### config.mk
export PLATFORM = asap7
export DESIGN_NAME = string_unpacker_flat
export DESIGN_NICKNAME = d
export VERILOG_FILES = /design/src/rtl/string_unpacker_if.sv /design/src/rtl/string_unpacker.sv /design/src/flat_wrapper.sv
export SDC_FILE = /design/constraint.sdc
export NUM_CORES = 1
export LEC_CHECK = 0
export ABC_CLOCK_PERIOD_IN_PS = 300
export BUFFER_PORTS_ARGS = -buffer_cell BUFx2_ASAP7_75t_R
export CORE_ASPECT_RATIO = 1.1
export CORE_MARGIN = 1.2
export CORE_UTILIZATION = 31
export CORNER = BC
export DETAILED_ROUTE_END_ITERATION = 10
export PLACE_DENSITY = 0.62
export SLEW_MARGIN = 20
export SYNTH_ARGS = -nofsm -noshare
export SYNTH_HDL_FRONTEND = slang
export SYNTH_SLANG_ARGS = --single-unit
### constraint.sdc
# times in ps, capacitances in fF
create_clock -name c -period 300 [get_ports c]
set_input_delay 0 -clock c [delete_from_list [all_inputs] [get_ports c]]
set_output_delay 0 -clock c [all_outputs]
set_load 2 [all_outputs]
### src/rtl/string_unpacker_if.sv
// Load and character stream bundle for string_unpacker.
// The slave modport is the unpacker; the master modport is the producer/consumer side.
interface string_unpacker_if #(
  parameter int MAX_CHARS = 16
);
  logic                     load_valid;
  logic                     load_ready;
  logic [8*MAX_CHARS-1:0]   load_data;
  logic                     char_valid;
  logic                     char_ready;
  logic [7:0]               char_data;
  logic                     char_last;
  logic                     done;
  logic                     busy;

  modport master (
    output load_valid, load_data, char_ready,
    input  load_ready, char_valid, char_data, char_last, done, busy
  );

  modport slave (
    input  load_valid, load_data, char_ready,
    output load_ready, char_valid, char_data, char_last, done, busy
  );
endinterface

### src/rtl/string_unpacker.sv
// Strips leading NUL padding from a packed string and streams its characters one byte per handshake.
// Optional macro STRING_UNPACKER_UPPER_EN folds 'a'..'z' to upper case on the char_data output.
module string_unpacker #(
  parameter int MAX_CHARS = 16
) (
  input  logic               c,
  input  logic               reset,
  string_unpacker_if.slave   bus
);

  localparam int W  = 8 * MAX_CHARS;
  localparam int CW = $clog2(MAX_CHARS + 1);

  typedef enum logic [1:0] {
    IDLE = 2'd0,
    SCAN = 2'd1,
    SEND = 2'd2
  } state_e;

  state_e          state_q, state_d;
  logic [W-1:0]    shift_q, shift_d;
  logic [CW-1:0]   rem_q, rem_d;
  logic            char_valid_q, char_valid_d;
  logic [7:0]      char_data_q, char_data_d;
  logic            char_last_q, char_last_d;
  logic            done_q, done_d;
  logic            busy_q, busy_d;

  logic [7:0]      top_byte_s;
  logic [W-1:0]    shifted_s;
  logic [7:0]      next_byte_s;
  logic            char_hs_s;

  function automatic logic [7:0] map_char(input logic [7:0] b);
`ifdef STRING_UNPACKER_UPPER_EN
    if (b >= 8'h61 && b <= 8'h7A) begin
      map_char = b - 8'h20;
    end else begin
      map_char = b;
    end
`else
    map_char = b;
`endif
  endfunction

  assign top_byte_s  = shift_q[W-1 -: 8];
  assign shifted_s   = shift_q << 8;
  assign next_byte_s = shifted_s[W-1 -: 8];
  assign char_hs_s   = char_valid_q & bus.char_ready;

  // State and datapath registers
  always_ff @(posedge c or posedge reset) begin
    if (reset) begin
      state_q      <= IDLE;
      shift_q      <= '0;
      rem_q        <= '0;
      char_valid_q <= 1'b0;
      char_data_q  <= 8'h00;
      char_last_q  <= 1'b0;
      done_q       <= 1'b0;
      busy_q       <= 1'b0;
    end else begin
      state_q      <= state_d;
      shift_q      <= shift_d;
      rem_q        <= rem_d;
      char_valid_q <= char_valid_d;
      char_data_q  <= char_data_d;
      char_last_q  <= char_last_d;
      done_q       <= done_d;
      busy_q       <= busy_d;
    end
  end

  // Next state, shift register and remaining count
  always_comb begin
    state_d = state_q;
    shift_d = shift_q;
    rem_d   = rem_q;
    case (state_q)
      IDLE: begin
        if (bus.load_valid) begin
          shift_d = bus.load_data;
          rem_d   = CW'(MAX_CHARS);
          state_d = SCAN;
        end else begin
          state_d = IDLE;
        end
      end
      SCAN: begin
        if (top_byte_s != 8'h00) begin
          state_d = SEND;
        end else if (rem_q > CW'(1)) begin
          shift_d = shifted_s;
          rem_d   = rem_q - CW'(1);
        end else begin
          state_d = IDLE;
        end
      end
      SEND: begin
        if (char_hs_s && char_last_q) begin
          state_d = IDLE;
          rem_d   = rem_q - CW'(1);
        end else if (char_hs_s) begin
          shift_d = shifted_s;
          rem_d   = rem_q - CW'(1);
        end else begin
          state_d = SEND;
        end
      end
      default: begin
        state_d = IDLE;
      end
    endcase
  end

  // Registered output values; the lookahead byte keeps SEND bubble-free
  always_comb begin
    char_valid_d = char_valid_q;
    char_data_d  = char_data_q;
    char_last_d  = char_last_q;
    done_d       = 1'b0;
    busy_d       = (state_d != IDLE);
    case (state_q)
      IDLE: begin
        char_valid_d = 1'b0;
        char_last_d  = 1'b0;
      end
      SCAN: begin
        if (top_byte_s != 8'h00) begin
          char_valid_d = 1'b1;
          char_data_d  = map_char(top_byte_s);
          char_last_d  = (rem_q == CW'(1));
        end else if (rem_q <= CW'(1)) begin
          done_d = 1'b1;
        end else begin
          done_d = 1'b0;
        end
      end
      SEND: begin
        if (char_hs_s && char_last_q) begin
          char_valid_d = 1'b0;
          char_last_d  = 1'b0;
          done_d       = 1'b1;
        end else if (char_hs_s) begin
          char_valid_d = 1'b1;
          char_data_d  = map_char(next_byte_s);
          char_last_d  = (rem_q == CW'(2));
        end else begin
          char_valid_d = char_valid_q;
        end
      end
      default: begin
        char_valid_d = 1'b0;
        char_last_d  = 1'b0;
      end
    endcase
  end

  assign bus.load_ready = (state_q == IDLE);
  assign bus.char_valid = char_valid_q;
  assign bus.char_data  = char_data_q;
  assign bus.char_last  = char_last_q;
  assign bus.done       = done_q;
  assign bus.busy       = busy_q;

endmodule

### src/flat_wrapper.sv
// flat-port wrapper written by rule: the top's interface ports become plain ports
module string_unpacker_flat 
#(
  parameter int MAX_CHARS = 16
)
  (c, reset, bus_load_valid, bus_load_data, bus_char_ready, bus_load_ready, bus_char_valid, bus_char_data, bus_char_last, bus_done, bus_busy);
  string_unpacker_if #(.MAX_CHARS(MAX_CHARS)) bus_i ();
  input  logic c;
  input  logic reset;
  input wire logic [$bits(bus_i.load_valid)-1:0] bus_load_valid;
  input wire logic [$bits(bus_i.load_data)-1:0] bus_load_data;
  input wire logic [$bits(bus_i.char_ready)-1:0] bus_char_ready;
  output wire logic [$bits(bus_i.load_ready)-1:0] bus_load_ready;
  output wire logic [$bits(bus_i.char_valid)-1:0] bus_char_valid;
  output wire logic [$bits(bus_i.char_data)-1:0] bus_char_data;
  output wire logic [$bits(bus_i.char_last)-1:0] bus_char_last;
  output wire logic [$bits(bus_i.done)-1:0] bus_done;
  output wire logic [$bits(bus_i.busy)-1:0] bus_busy;
  assign bus_i.load_valid = bus_load_valid;
  assign bus_i.load_data = bus_load_data;
  assign bus_i.char_ready = bus_char_ready;
  assign bus_load_ready = bus_i.load_ready;
  assign bus_char_valid = bus_i.char_valid;
  assign bus_char_data = bus_i.char_data;
  assign bus_char_last = bus_i.char_last;
  assign bus_done = bus_i.done;
  assign bus_busy = bus_i.busy;
  string_unpacker #(.MAX_CHARS(MAX_CHARS)) u_core (.c(c), .reset(reset), .bus(bus_i));
endmodule
# [After elaboration in Yosys (flattened, before gate mapping)]
# Cells that the tools add are included.
[classes] n_reduce_logical=10 magnitude_cmp=2 mux=34 n_bitwise=1 addsub=1 n_eq_ne=11
[op_table] cell="2-to-1 mux 128 bit" n=5
[op_table] cell="case mux 128 bit (3 select lines)" n=1
[op_table] cell="2-to-1 mux 5 bit" n=5
[op_table] cell="2-to-1 mux 8 bit" n=3
[op_table] cell="case mux 8 bit (2 select lines)" n=1
[op_table] cell="case mux 5 bit (3 select lines)" n=1
[op_table] cell="2-to-1 mux 1 bit" n=10
[op_table] cell="2-to-1 mux 2 bit" n=4
[op_table] cell="nonzero test 8 bit" n=1
[op_table] cell="!= test 2 x 1 -> 1 bit, second input constant" n=3
[op_table] cell="!= test 2 bit, second input constant" n=3
[op_table] cell="case mux 1 bit (2 select lines)" n=3
[op_table] cell="case mux 2 bit (3 select lines)" n=1
[op_table] cell="AND reduction 6 bit" n=1
[op_table] cell="== test 5 x 1 -> 1 bit, second input constant" n=1
[op_table] cell="== test 5 x 2 -> 1 bit, second input constant" n=1
[op_table] cell="> comparator 5 x 1 -> 1 bit, second input constant" n=1
[op_table] cell="<= comparator 5 x 1 -> 1 bit, second input constant" n=1
[op_table] cell="AND reduction 5 bit" n=1
[op_table] cell="subtractor 5 x 1 -> 5 bit, second input constant" n=1
[op_table] cell="AND reduction 4 bit" n=1
[op_table] cell="nonzero test 2 bit" n=2
[op_table] cell="!= test 3 x 1 -> 1 bit, second input constant" n=1
[op_table] cell="nonzero test 3 bit" n=1
[op_table] cell="6 further kinds" n=6
[word_totals] out_inout_bits=13 in_bits=132 word_cells=67 reg_bits=147

# [Longest topological paths before layout]
# Gate-level depths: netlist (run 1).
[depth] depth_word=5 mapped_depth=8 depth_no_buf=5

# [Least setup slack after synthesis (run 1)]
# No wires, ideal clock.
[synth_path] path_type="flip-flop to flip-flop" from="register u_core.shift_q[120]" to="register u_core.rem_q[4]" arrival_time_ps=195.2 slack_ps=90.1 setup_time_ps=14.8 t_required_ps=285.2 synth_period_minus_slack_ps=209.9 n_path_buf=2 stages_incl_launch_ff=8 cell_sequence="DFFASRHQNx1 > AND4x1 > AND4x1 > AO21x2 > AND2x2 > BUFx6f > BUFx12f > OA211x2"
[synth_via] elab_chain_len=3
[synth_lines] element="start: declaration" line_no="string_unpacker.sv:21" source="logic [W-1:0] shift_q, shift_d;"
[synth_lines] element="start signal: assignment" line_no="string_unpacker.sv:64" source="shift_q <= shift_d;"
[synth_lines] element="nonzero test 8 bit" line_no="string_unpacker.sv:90" source="if (top_byte_s != 8'h00) begin"
[synth_lines] element="!= test 2 bit (no source line)"
[synth_lines] element="AND reduction 5 bit (no source line)"
[synth_lines] element="end signal: assignment" line_no="string_unpacker.sv:65" source="rem_q <= rem_d;"
[synth_lines] element="end: declaration" line_no="string_unpacker.sv:22" source="logic [CW-1:0] rem_q, rem_d;"
# No other way between the ends.
# A chain may end at the register's enable or synchronous reset.

# [Worst setup path after layout (run 1)]
[layout_path] from="register u_core.state_q[1]" to="register u_core.shift_q[15]"
[layout_via] elab_chain_len=3 elab_cells_between_ends=11 cone_classes="eq/ne (7); mux (1); reduce/logical (3)"
[layout_lines] element="start: declaration" line_no="string_unpacker.sv:20" source="state_e state_q, state_d;"
[layout_lines] element="start signal: assignment" line_no="string_unpacker.sv:63" source="state_q <= state_d;"
[layout_lines] element="== test 2 x 1 -> 1 bit, or another cell as far along" line_no="string_unpacker.sv:79" source="case (state_q)"
[layout_lines] element="!= test 2 bit (no source line), or another cell as far along"
[layout_lines] element="AND reduction 6 bit (no source line)"
# Several ways; a longest one is shown, not always the timed one.

==> results by group, run 1 <==
Synth
  • Dominant combinational cell family by area after synthesis: compound AO/OA/AOI/OAI gates
  • Cells after synthesis: slightly above 700
  • Area fraction in compound gates after synthesis: a little under a third
  • Post-synthesis sequential area ratio: between 40% and 50%
  • Largest area contributor in the netlist: DFFASRHQNx1_ASAP7_75t_R
  • Count of cell types in the netlist: 32
  • Synthesized area divided by synthesized cell count: approximately 0.16 um^2
  • Post-synth top area share: approximately half
  • Proportion of synthesized flip-flops having asynchronous set or reset: 100%
  • Synthesis warning total: 1
  • Synthesized-area fraction occupied by adder cells: 0%
  • Synthesized area: roughly 120 um^2
  • Simple-Gate Fraction of Synth Area: between 10% and 20%
  • Fraction of synthesized cell area in xor and xnor cells: less than 1%
  • Number of synthesized register bits: around 150
  • Prevailing post-synth register cell: DFFASRHQNx1_ASAP7_75t_R
  • Main area contributors after synthesis: DFFASRHQNx1_ASAP7_75t_R, AOI22x1_ASAP7_75t_R, OA211x2_ASAP7_75t_R

Route
  • Via density per instance: around 6.6
  • Overall via count from detail_route: roughly 10,000
  • Residual DRC count: 0
  • Total Wirelength: around 3 mm
  • Iteration-0 DRC Markers: 322
  • WL/cell: approximately 2.0 um
  • DR pass1 iterations: 4
  • Number of nets with antenna violations after routing: 0

STA
  • Final Critical Period: ~280 ps
  • Tcrit/Tclk final: between 90% and 100%
  • Finish-stage setup viols: 0
  • Hold slack final: about 2.3 ps
  • Slew at the pin closest to its max-slew limit: around 140 ps
  • Final Hold Violating Endpoints: 0
  • Fmax: around 3500 MHz
  • Worst clock skew: just under 6 ps
  • RSZ-0062 raised after global routing: no
  • Pins Over Slew Limit: 0
  • Max-slew headroom at the worst pin: a little over half
  • Final setup TNS: 0 ps

Run
  • Max capacitance violation total: 0

Clock network
  • H-tree level count: 4
  • Clk Latency, worst-skew pair: ~65 ps
  • CTS-repair resized insts: 0
  • Clock-pin slew of the registers on the worst-case setup and hold paths: between 10 and 15 ps
  • Root buffer cell: BUFx4_ASAP7_75t_R
  • Clock tree from TritonCTS: done
  • Number of buffers inserted during clock tree synthesis: 17
  • Sink count of the clock tree: 147
  • Worst-case clock buffer depth: 2

Layout
  • Sequential cell area: 55.7 um^2
  • Ratio of cells with drive above 1 in the final layout: between 50% and 60%
  • Area growth syn-to-layout: 47.6%
  • Post-Route Utilization: 46.5%
  • Post-route cell area: roughly 170 um^2
  • Final antenna diode count: 0
  • NumNets Final: 1,524
  • FILL cells: 1,713
  • Area used by multi-input combinational logic: 51.7 um^2

Power
  • Leakage power figure: between 80 and 90 nW
  • Worst IR Drop VDD: around 8.7 mV
  • Total power of the final layout: roughly 5.7 mW
  • Total power divided by cell area: 33,300 nW/um^2

Setup path
  • Cell depth of the worst flop-to-flop path: 7
  • Total stage count of the critical path: 7
  • Nature of the critical path startpoint: flip-flop
  • Most used cell, CP: BUFx2_ASAP7_75t_R
  • Buffering stage count on the worst path with inverters included: 3
  • Max stage delay cell, worst path: DFFASRHQNx1_ASAP7_75t_R
  • WS Path Type: reg2reg
  • Arrival time at the worst endpoint: ~330 ps
  • Maximum fanout encountered on the critical timing path: 76
  • Required time worst endpoint: 349 ps
  • CP cell instances: XNOR2x2, BUFx24, NAND2x1, BUFx2, OA211x2, BUFx2, AOI22x1
  • Setup slack of the most critical reg-to-reg path: approximately 16 ps
  • Stage delay of the slowest cell on the critical path: ~65 ps
  • Capturing element type of the critical path: flip-flop
  • Family of cells with the greatest summed delay on the critical path: buffers and inverters

Placement
  • Placed cell area: 135 um^2
  • Gpl congestion: about 0.54
  • Detailed placer's ending HPWL: approximately 1.9 mm
  • Quantity of I/O buffers inserted on ports: ~140

Floorplan
  • Placeable core region: between 300 and 400 um^2
  • Starting density of the core: 31.5%
  • Height of the die: 22.6 um
  • Std cell rows: 74
  • I/O pins: 145
  • Total Die Area: about 470 um^2
  • Horizontal die dimension: between 20 and 25 um

Global route
  • Vias in the first global route: slightly below 9,000
  • GR Util All Layers: under 10%
  • Global-route wire length before repair: 4.44 mm
  • Maximum number of pins on one net before global-route repair: 77
  • Total global routing overflow: 0

Hold path
  • Hold WC Path Type: in2reg
  • Worst hold path stage count: 7

Outcome
  • Run status: finished, final reports clean
## per-stage QoR
stage                     worst slack (ps)  std cells
after floorplan                       24.9        852
after global placement                53.0       1105
after detailed placement              56.0       1105
after CTS                             39.6       1366
after global routing                  15.7       1553
final                                 16.2       1553
## cells in the mapped netlist (2+ instances only)
| library cell | count |
|---|---|
| AND3x1_ASAP7_75t_R | 20 |
| AND2x2_ASAP7_75t_R | 5 |
| AND4x1_ASAP7_75t_R | 6 |
| INVx1_ASAP7_75t_R | 28 |
| AOI21x1_ASAP7_75t_R | 9 |
| AOI22x1_ASAP7_75t_R | 119 |
| OA211x2_ASAP7_75t_R | 122 |
| BUFx6f_ASAP7_75t_R | 5 |
| OR3x1_ASAP7_75t_R | 3 |
| AO32x1_ASAP7_75t_R | 12 |
| BUFx2_ASAP7_75t_R | 48 |
| DFFASRHQNx1_ASAP7_75t_R | 147 |
| BUFx4f_ASAP7_75t_R | 10 |
| AO21x1_ASAP7_75t_R | 12 |
| NAND3x1_ASAP7_75t_R | 2 |
| OA21x2_ASAP7_75t_R | 4 |
| OR2x2_ASAP7_75t_R | 2 |
| BUFx3_ASAP7_75t_R | 13 |
| NAND2x1_ASAP7_75t_R | 126 |
## cell type report
class                   count  share of cell area, %
clock buffers              23                   2.58
tie cells                 147                   3.78
multi-input cells         452                   30.4
flip-flops and latches    147                   32.7
repair buffers            598                   26.8
clock inverters             9                  0.471
inverters                  29                  0.771
well taps                 148                   2.54
## cells in the final DEF (no fill, tap or decap), drive strengths merged
cell and count:
OR3 3, NAND3 2, AO32 12, AO221 1, NOR2 1, NAND2 127, OAI21 1, DFFASRHQN 147
AND3 20, INV 38, XNOR2 1, AO21 13, AND2 5, AOI21 9, OR4 1, OR2 2
XOR2 1, BUF 621, AOI22 119, OA21 4, OA22 1, AO211 1, OA211 122, AND4 6
TIEHI 147
## kinds of logic (layout without fill, tap and decap cells)
logic type      count (synthesis)  count (layout)
simple gates                  167             167
flops                         147             147
other cells                     1             147
compound gates                283             283
xor+xnor                        2               2
buf+inv                       106             659
## worst reg2reg max path: cells and delay by family, from the launching register on
kind	cells	stage delay [ps]
AOI/OAI and AO/OA	2	34
xor gates and xnor gates	1	57
buffers and inverters	3	72
and+or+nand+nor	1	42
DFF	1	65
## per-layer routing
layer	up-vias	track usage, %	wire length, um
M5	0	1.77	72
M3	687	14.9	1610
M7	-	0	0
M2	5687	16.4	1080
M4	80	2.49	292
M1	3837	-	-
M6	0	0	0
## timing repair
action                    in CTS  in global routing
setup buffers                  0                  0
hold endpoints to repair     181                 75
hold buffers                 229                187
## registers in the layout (all words and copies together) (netlist names)
name	cells
u_core.bus.char_valid	1
u_core.bus.char_last	1
u_core.bus.done	1
u_core.state_q	2
u_core.bus.busy	1
u_core.bus.char_data	8
u_core.shift_q	128
u_core.rem_q	5
## report_power, final
part	internal, mW	switching (mW)
clock	0.424	0.313
sequential	1.34	0.308
combinational	1.64	1.64
## worst paths after layout
kind / from / to
max: u_core.state_q[1] / u_core.shift_q[15]
min: bus_load_data[35] / u_core.shift_q[35]
max reg2reg: u_core.state_q[1] / u_core.shift_q[15]
min reg2reg: u_core.shift_q[97] / u_core.shift_q[97]
max in group asynchronous: reset / u_core.shift_q[61]
min in group asynchronous: reset / u_core.shift_q[99]
Power figures use the tool's default switching activity.
==> inputs of run 2 (changes only) <==
- REMOVE_ABC_BUFFERS: default -> 1
==> run 2 against run 1 <==
Net effect:
- final area grew 2.3%
- clock skew up 1.6 ps
- cell count grew 2.9%
- global-route usage shrank 0.28 points
- sequential share of layout area is 0.74 points lower
- sequential power hardly changed
- critical path type unchanged
- largest cell class unchanged
- largest power group unchanged
==> results by group, run 2 (synthesized netlist as in run 1, its figures left out) <==
Clock network
  • Clk Latency, worst-skew pair: approximately 66 ps
  • Clock-pin slew of the registers on the worst-case setup and hold paths: between 10 and 15 ps
  • Number of buffers inserted during clock tree synthesis: 17
  • CTS-repair resized insts: 0
  • Sink count of the clock tree: between 100 and 150
  • Clock tree from TritonCTS: done
  • Worst-case clock buffer depth: 2
  • Root buffer cell: BUFx4_ASAP7_75t_R
  • H-tree level count: 4

STA
  • Worst clock skew: 7.47 ps
  • Final Hold Violating Endpoints: 0
  • Final Critical Period: a little under 300 ps
  • Fmax: between 3000 and 4000 MHz
  • Slew at the pin closest to its max-slew limit: around 130 ps
  • Pins Over Slew Limit: 0
  • Final setup TNS: 0 ps
  • Max-slew headroom at the worst pin: between 50 and 60%
  • RSZ-0062 raised after global routing: no
  • Hold slack final: approximately 0.26 ps
  • Finish-stage setup viols: 0
  • Tcrit/Tclk final: slightly below 100%

Floorplan
  • Std cell rows: 74
  • Placeable core region: around 370 um^2
  • Height of the die: 22.6 um
  • I/O pins: approximately 150
  • Total Die Area: roughly 470 um^2
  • Horizontal die dimension: 20.8 um
  • Starting density of the core: a little under a third

Layout
  • Commonest cells after routing, fill and taps aside: BUFx2_ASAP7_75t_R, DFFASRHQNx1_ASAP7_75t_R, TIEHIx1_ASAP7_75t_R
  • Flip-flop count of the largest register, all copies and words added: between 100 and 150
  • NumNets Final: 1,569
  • Sequential cell area: ~56 um^2
  • FILL cells: between 1,500 and 2,000
  • Final antenna diode count: 0
  • Most common library cell in the layout ignoring fill and taps: BUFx2_ASAP7_75t_R
  • Ratio of cells with drive above 1 in the final layout: roughly 56%
  • Area used by multi-input combinational logic: between 50 and 60 um^2
  • Area growth syn-to-layout: 51.0%
  • Most flop-heavy register: u_core.shift_q

Global route
  • Vias in the first global route: 8,516
  • Maximum number of pins on one net before global-route repair: 76
  • Global-route wire length before repair: ~4.3 mm
  • GR Util All Layers: between 7 and 8%
  • Total global routing overflow: 0

Route
  • Residual DRC count: 0
  • Number of nets with antenna violations after routing: 0
  • WL/cell: ~1.8 um
  • M4 wirelength from detailed routing: 261 um
  • Iteration-0 DRC Markers: 242
  • Via density per instance: between 6 and 7
  • Uppermost metal layer occupied by signal nets: M5
  • Total Wirelength: slightly below 3 mm
  • Routed M2 length: between 1 and 1.5 mm
  • M3 WL post-DR: about 1.4 mm
  • DR pass1 iterations: 4
  • Overall via count from detail_route: around 10,000

Setup path
  • WS Path Type: reg2reg
  • Required time worst endpoint: 348 ps
  • Maximum fanout encountered on the critical timing path: 75
  • Capturing element type of the critical path: flip-flop
  • Arrival time at the worst endpoint: 341 ps
  • Nature of the critical path startpoint: flip-flop

Run
  • Max capacitance violation total: 0

Placement
  • Quantity of I/O buffers inserted on ports: ~140
  • Gpl congestion: approximately 0.52
  • Detailed placer's ending HPWL: ~1.8 mm

Power
  • Worst IR Drop VDD: 8.55 mV
  • Total power of the final layout: ~5.8 mW
  • Total power divided by cell area: between 30,000 and 40,000 nW/um^2
  • Leakage power figure: slightly below 90 nW

Hold path
  • Hold WC Path Type: in2reg

Outcome
  • Run status: finished, final reports clean
-- run 2: changes by cell type in the layout (fill, tap and decap cells not counted) --
cell                      before  now
INVx3_ASAP7_75t_R              4    3
BUFx8_ASAP7_75t_R              1    0
BUFx12_ASAP7_75t_R             3    2
BUFx6f_ASAP7_75t_R            18   16
BUFx3_ASAP7_75t_R             19   27
BUFx24_ASAP7_75t_R             1    0
CKINVDCx6p67_ASAP7_75t_R       0    2
BUFx2_ASAP7_75t_R            562  600
CKINVDCx5p33_ASAP7_75t_R       0    3
-- run 2: timing repair --
action | 4_1_cts | 5_1_grt
setup buffers | 0 | 1
hold endpoints to repair | 198 | 87
hold buffers | 229 | 227
setup endpoints to repair | 0 | 3
-- run 2: power breakdown --
part	internal, mW	switching [mW]
Combinational	1.73	1.66
Clock	0.395	0.345
Sequential	1.34	0.299
Total	3.46	2.30
-- run 2: metrics by stage --
step / setup slack, ps / cells / utilization [%] / cell area [um^2]
after floorplan: -607 / 775 / - / 115
after global placement: 48.8 / 1109 / 36.8 / 135
after detailed placement: 45.0 / 1109 / 36.8 / 135
after CTS: 29.4 / 1370 / 43.1 / 158
after global routing: 7.24 / 1598 / 47.6 / 174
final: 7.30 / 1598 / 47.6 / 174
-- run 2: path summary, 6_finish.rpt --
path / depth (start not counted) / end / slack [ps] / start
worst max-delay path: 8 / u_core.shift_q[22] / 7 / u_core.state_q[1]
worst min-delay path: 7 / u_core.shift_q[122] / 0.3 / bus_load_data[122]
worst max register to register: 8 / u_core.shift_q[22] / 7 / u_core.state_q[1]
worst min register to register: 1 / u_core.shift_q[30] / 38 / u_core.shift_q[30]
max in group asynchronous: 8 / u_core.shift_q[41] / 204 / reset
min in group asynchronous: 7 / u_core.shift_q[42] / 11 / reset
-- run 2: cell type report --
class                      count  area share (%)
sequential                   147            32.0
clock inverter                13            1.37
inverter                      29           0.753
multi-input combinational    452            29.7
tap                          148            2.48
clock buffer                  19            2.20
tie                          147            3.69
timing repair buffer         643            27.8
-- run 2: critical path: stages (launching register included) --
cell                     delay [ps]
DFFASRHQNx1_ASAP7_75t_R          57
INVx1_ASAP7_75t_R                15
BUFx3_ASAP7_75t_R                23
AND2x2_ASAP7_75t_R               22
NAND2x2_ASAP7_75t_R              12
BUFx6f_ASAP7_75t_R               23
OA211x2_ASAP7_75t_R              59
BUFx2_ASAP7_75t_R                15
AOI22x1_ASAP7_75t_R              10
-- run 2: metal layers --
layer	global-route usage [%]	up-vias
M1	-	3927
M2	17.3	5708
M3	13.3	590
M4	2.18	64
M5	1.66	0
M6	0	0
M7	0	-
==> inputs of run 3 (changes only) <==
- ABC_AREA: default -> 1
- PLACE_DENSITY: 0.62 -> 0.61
==> run 3 against run 2 <==
Net effect:
- flip-flop and latch count did not move
- total power fell by 71%
- count of clock-buffer cells in the layout rose by 10
- first-iteration DRC count fell by 23%
- sequential power fell by 75%
- area after synthesis rose by 34%
- global-route usage fell by 0.054 points
- core utilization fell by 4.7 points
- cell count rose by 28%
- synthesized cell count rose by 60%
- critical path type unchanged
- largest cell class is now multi-input combinational cells
- largest power group is now the clock network
==> results by group, run 3 <==
Outcome
  • Run status: finished, final reports clean

Hold path
  • Hold WC Path Type: in2reg
  • Worst hold path stage count: 7

Setup path
  • Required time worst endpoint: approximately 350 ps
  • CP cell instances: XOR2x2, BUFx3, NAND2x1, OA21x2, BUFx2, NAND3x1, BUFx2, NAND2x1
  • WS Path Type: reg2reg
  • Stage delay of the slowest cell on the critical path: ~60 ps
  • Maximum fanout encountered on the critical timing path: between 40 and 50
  • Nature of the critical path startpoint: flip-flop
  • Capturing element type of the critical path: flip-flop
  • Arrival time at the worst endpoint: ~310 ps
  • Cell depth of the worst flop-to-flop path: 8
  • Max stage delay cell, worst path: DFFASRHQNx1_ASAP7_75t_R

STA
  • Final Hold Violating Endpoints: 0
  • RSZ-0062 raised after global routing: no
  • Tcrit/Tclk final: just under 90%
  • Fmax: approximately 3800 MHz
  • Pins Over Slew Limit: 0
  • Final setup TNS: 0 ps
  • Slew at the pin closest to its max-slew limit: ~150 ps
  • Max-slew headroom at the worst pin: 52.7%
  • Finish-stage setup viols: 0
  • Final Critical Period: 261 ps
  • Worst clock skew: roughly 18 ps

Layout
  • Post-Route Utilization: 43.0%
  • Final antenna diode count: 0
  • Most flop-heavy register: u_core.shift_q
  • Most common library cell in the layout ignoring fill and taps: BUFx2_ASAP7_75t_R
  • NumNets Final: around 2,000
  • Flip-flop count of the largest register, all copies and words added: roughly 130
  • Area growth syn-to-layout: 37.0%
  • Ratio of cells with drive above 1 in the final layout: about 44%
  • Final std cells w/o fill: about 2,000
  • Commonest cells after routing, fill and taps aside: BUFx2_ASAP7_75t_R, NAND2x1_ASAP7_75t_R, INVx1_ASAP7_75t_R

Floorplan
  • Std cell rows: 86
  • Height of the die: around 26 um
  • Horizontal die dimension: 23.7 um
  • Placeable core region: 493 um^2
  • Starting density of the core: 31.4%
  • Total Die Area: 611 um^2
  • I/O pins: 145

Clock network
  • Number of buffers added for setup after CTS: 0
  • Clk Latency, worst-skew pair: roughly 73 ps
  • Clock-pin slew of the registers on the worst-case setup and hold paths: 10 ps
  • Root buffer cell: BUFx8_ASAP7_75t_R
  • H-tree level count: 4
  • Number of buffers inserted during clock tree synthesis: 17
  • Worst-case clock buffer depth: 2
  • Clock tree from TritonCTS: done
  • Sink count of the clock tree: between 100 and 150

Route
  • Residual DRC count: 0
  • WL/cell: between 1.5 and 2 um
  • DR pass1 iterations: 3
  • Total Wirelength: ~3.5 mm
  • Via density per instance: 6.01
  • Iteration-0 DRC Markers: about 190
  • Overall via count from detail_route: 12,300
  • Number of nets with antenna violations after routing: 0

Global route
  • Vias in the first global route: approximately 11,000
  • GR Util All Layers: slightly below 7%
  • Total global routing overflow: 0
  • Global-route wire length before repair: 5.53 mm
  • Maximum number of pins on one net before global-route repair: slightly above 60

Synth
  • Proportion of synthesized flip-flops having asynchronous set or reset: 100%
  • Post-synthesis sequential area ratio: 36.1%
  • Count of cell types in the netlist: 24
  • Leading post-synthesis cells by instance count: NAND2x1_ASAP7_75t_R, INVx1_ASAP7_75t_R, DFFASRHQNx1_ASAP7_75t_R, OAI21x1_ASAP7_75t_R, NAND3x1_ASAP7_75t_R
  • Prevailing post-synth register cell: DFFASRHQNx1_ASAP7_75t_R
  • Main area contributors after synthesis: DFFASRHQNx1_ASAP7_75t_R, NAND2x1_ASAP7_75t_R, NAND3x1_ASAP7_75t_R
  • Cells after synthesis: 1,131
  • Synthesized area divided by synthesized cell count: between 0.1 and 0.15 um^2
  • Post-synth top area share: a little over a third
  • Dominant cell by count in the synthesized netlist: NAND2x1_ASAP7_75t_R
  • Synthesis warning total: 1
  • Synthesized area: 155 um^2
  • Number of synthesized register bits: around 150
  • Largest area contributor in the netlist: DFFASRHQNx1_ASAP7_75t_R

Placement
  • Quantity of I/O buffers inserted on ports: around 140
  • Gpl congestion: between 0.5 and 0.6
  • Total instance count after detailed placement: between 1,500 and 2,000
  • Detailed placer's ending HPWL: around 2.3 mm

Power
  • Total power divided by cell area: 7890 nW/um^2
  • Worst IR Drop VDD: about 5.6 mV
  • Leakage power figure: 123 nW

Run
  • Max capacitance violation total: 0
==> run 3: kinds of logic (layout without fill, tap and decap cells) <==
logic type	count (synthesis)	count (layout)	share of synthesized area, %
AO/OA/AOI/OAI	286	286	20.1
other	1	147	0.0283
buffers and inverters	247	840	11.7
XOR/XNOR	1	1	0.104
flip-flops	147	147	36.1
AND/OR/NAND/NOR	449	449	31.9
==> run 3: what timing repair did <==
item / 4_1_cts / 5_1_grt
hold buffers: 318 / 138
resized for setup: 0 / 0
endpoints found under the hold margin: 175 / 100
==> run 3: report_power, final <==
part / total, mW / leakage (nW) / internal [mW] / switching (mW)
registers: 0.414 / 14.9 / 0.414 / 0
logic: 0.167 / 100 / 0.0978 / 0.0689
clock network: 1.09 / 7.82 / 0.741 / 0.348
==> run 3: cell type report <==
cell class | count | area (um^2)
Clock inverter | 3 | 0.262
Inverter | 158 | 7.06
Fill cell | 2334 | 281
Tie cell | 147 | 6.43
Sequential cell | 147 | 55.7
Clock buffer | 29 | 7.71
Multi-Input combinational cell | 736 | 80.7
Timing Repair Buffer | 650 | 48.8
Tap cell | 172 | 5.02
==> run 3: layer usage <==
layer | wire length [um] | global-route usage, %
M2 | 1420 | 16.3
M3 | 1750 | 13.4
M4 | 279 | 2.61
M5 | 89 | 1.75
M6 | 0 | 0
M7 | 0 | 0
==> run 3: critical path: cells and delay by family (launching register included) <==
kind / cells / cell delay, ps
buf+inv: 3 / 61
xor+xnor: 1 / 40
flops: 1 / 60
simple gates: 3 / 37
compound gates: 1 / 18
==> run 3: worst paths after layout <==
check | startpoint | to | slack (ps)
min reg2reg | u_core.bus.char_data[0] | u_core.bus.char_data[0] | 38
max reg2reg | u_core.state_q[1] | u_core.shift_q[29] | 39
max | u_core.state_q[1] | u_core.shift_q[29] | 39
min | bus_load_data[65] | u_core.shift_q[65] | 2
max in group asynchronous | reset | u_core.shift_q[23] | 220
min in group asynchronous | reset | u_core.shift_q[72] | 4
==> run 3: through the flow <==
stage                     setup WS [ps]  instance area, um^2  power, mW  hold slack [ps]
final                              39.4                  212       1.67             2.16
after global routing               32.4                  212       1.72            0.375
after CTS                          43.4                  202       1.65            -29.2
after detailed placement           64.4                  170      0.501             18.1
after global placement             66.2                  170      0.501             18.2
after floorplan                    -868                  150      0.453             2.92
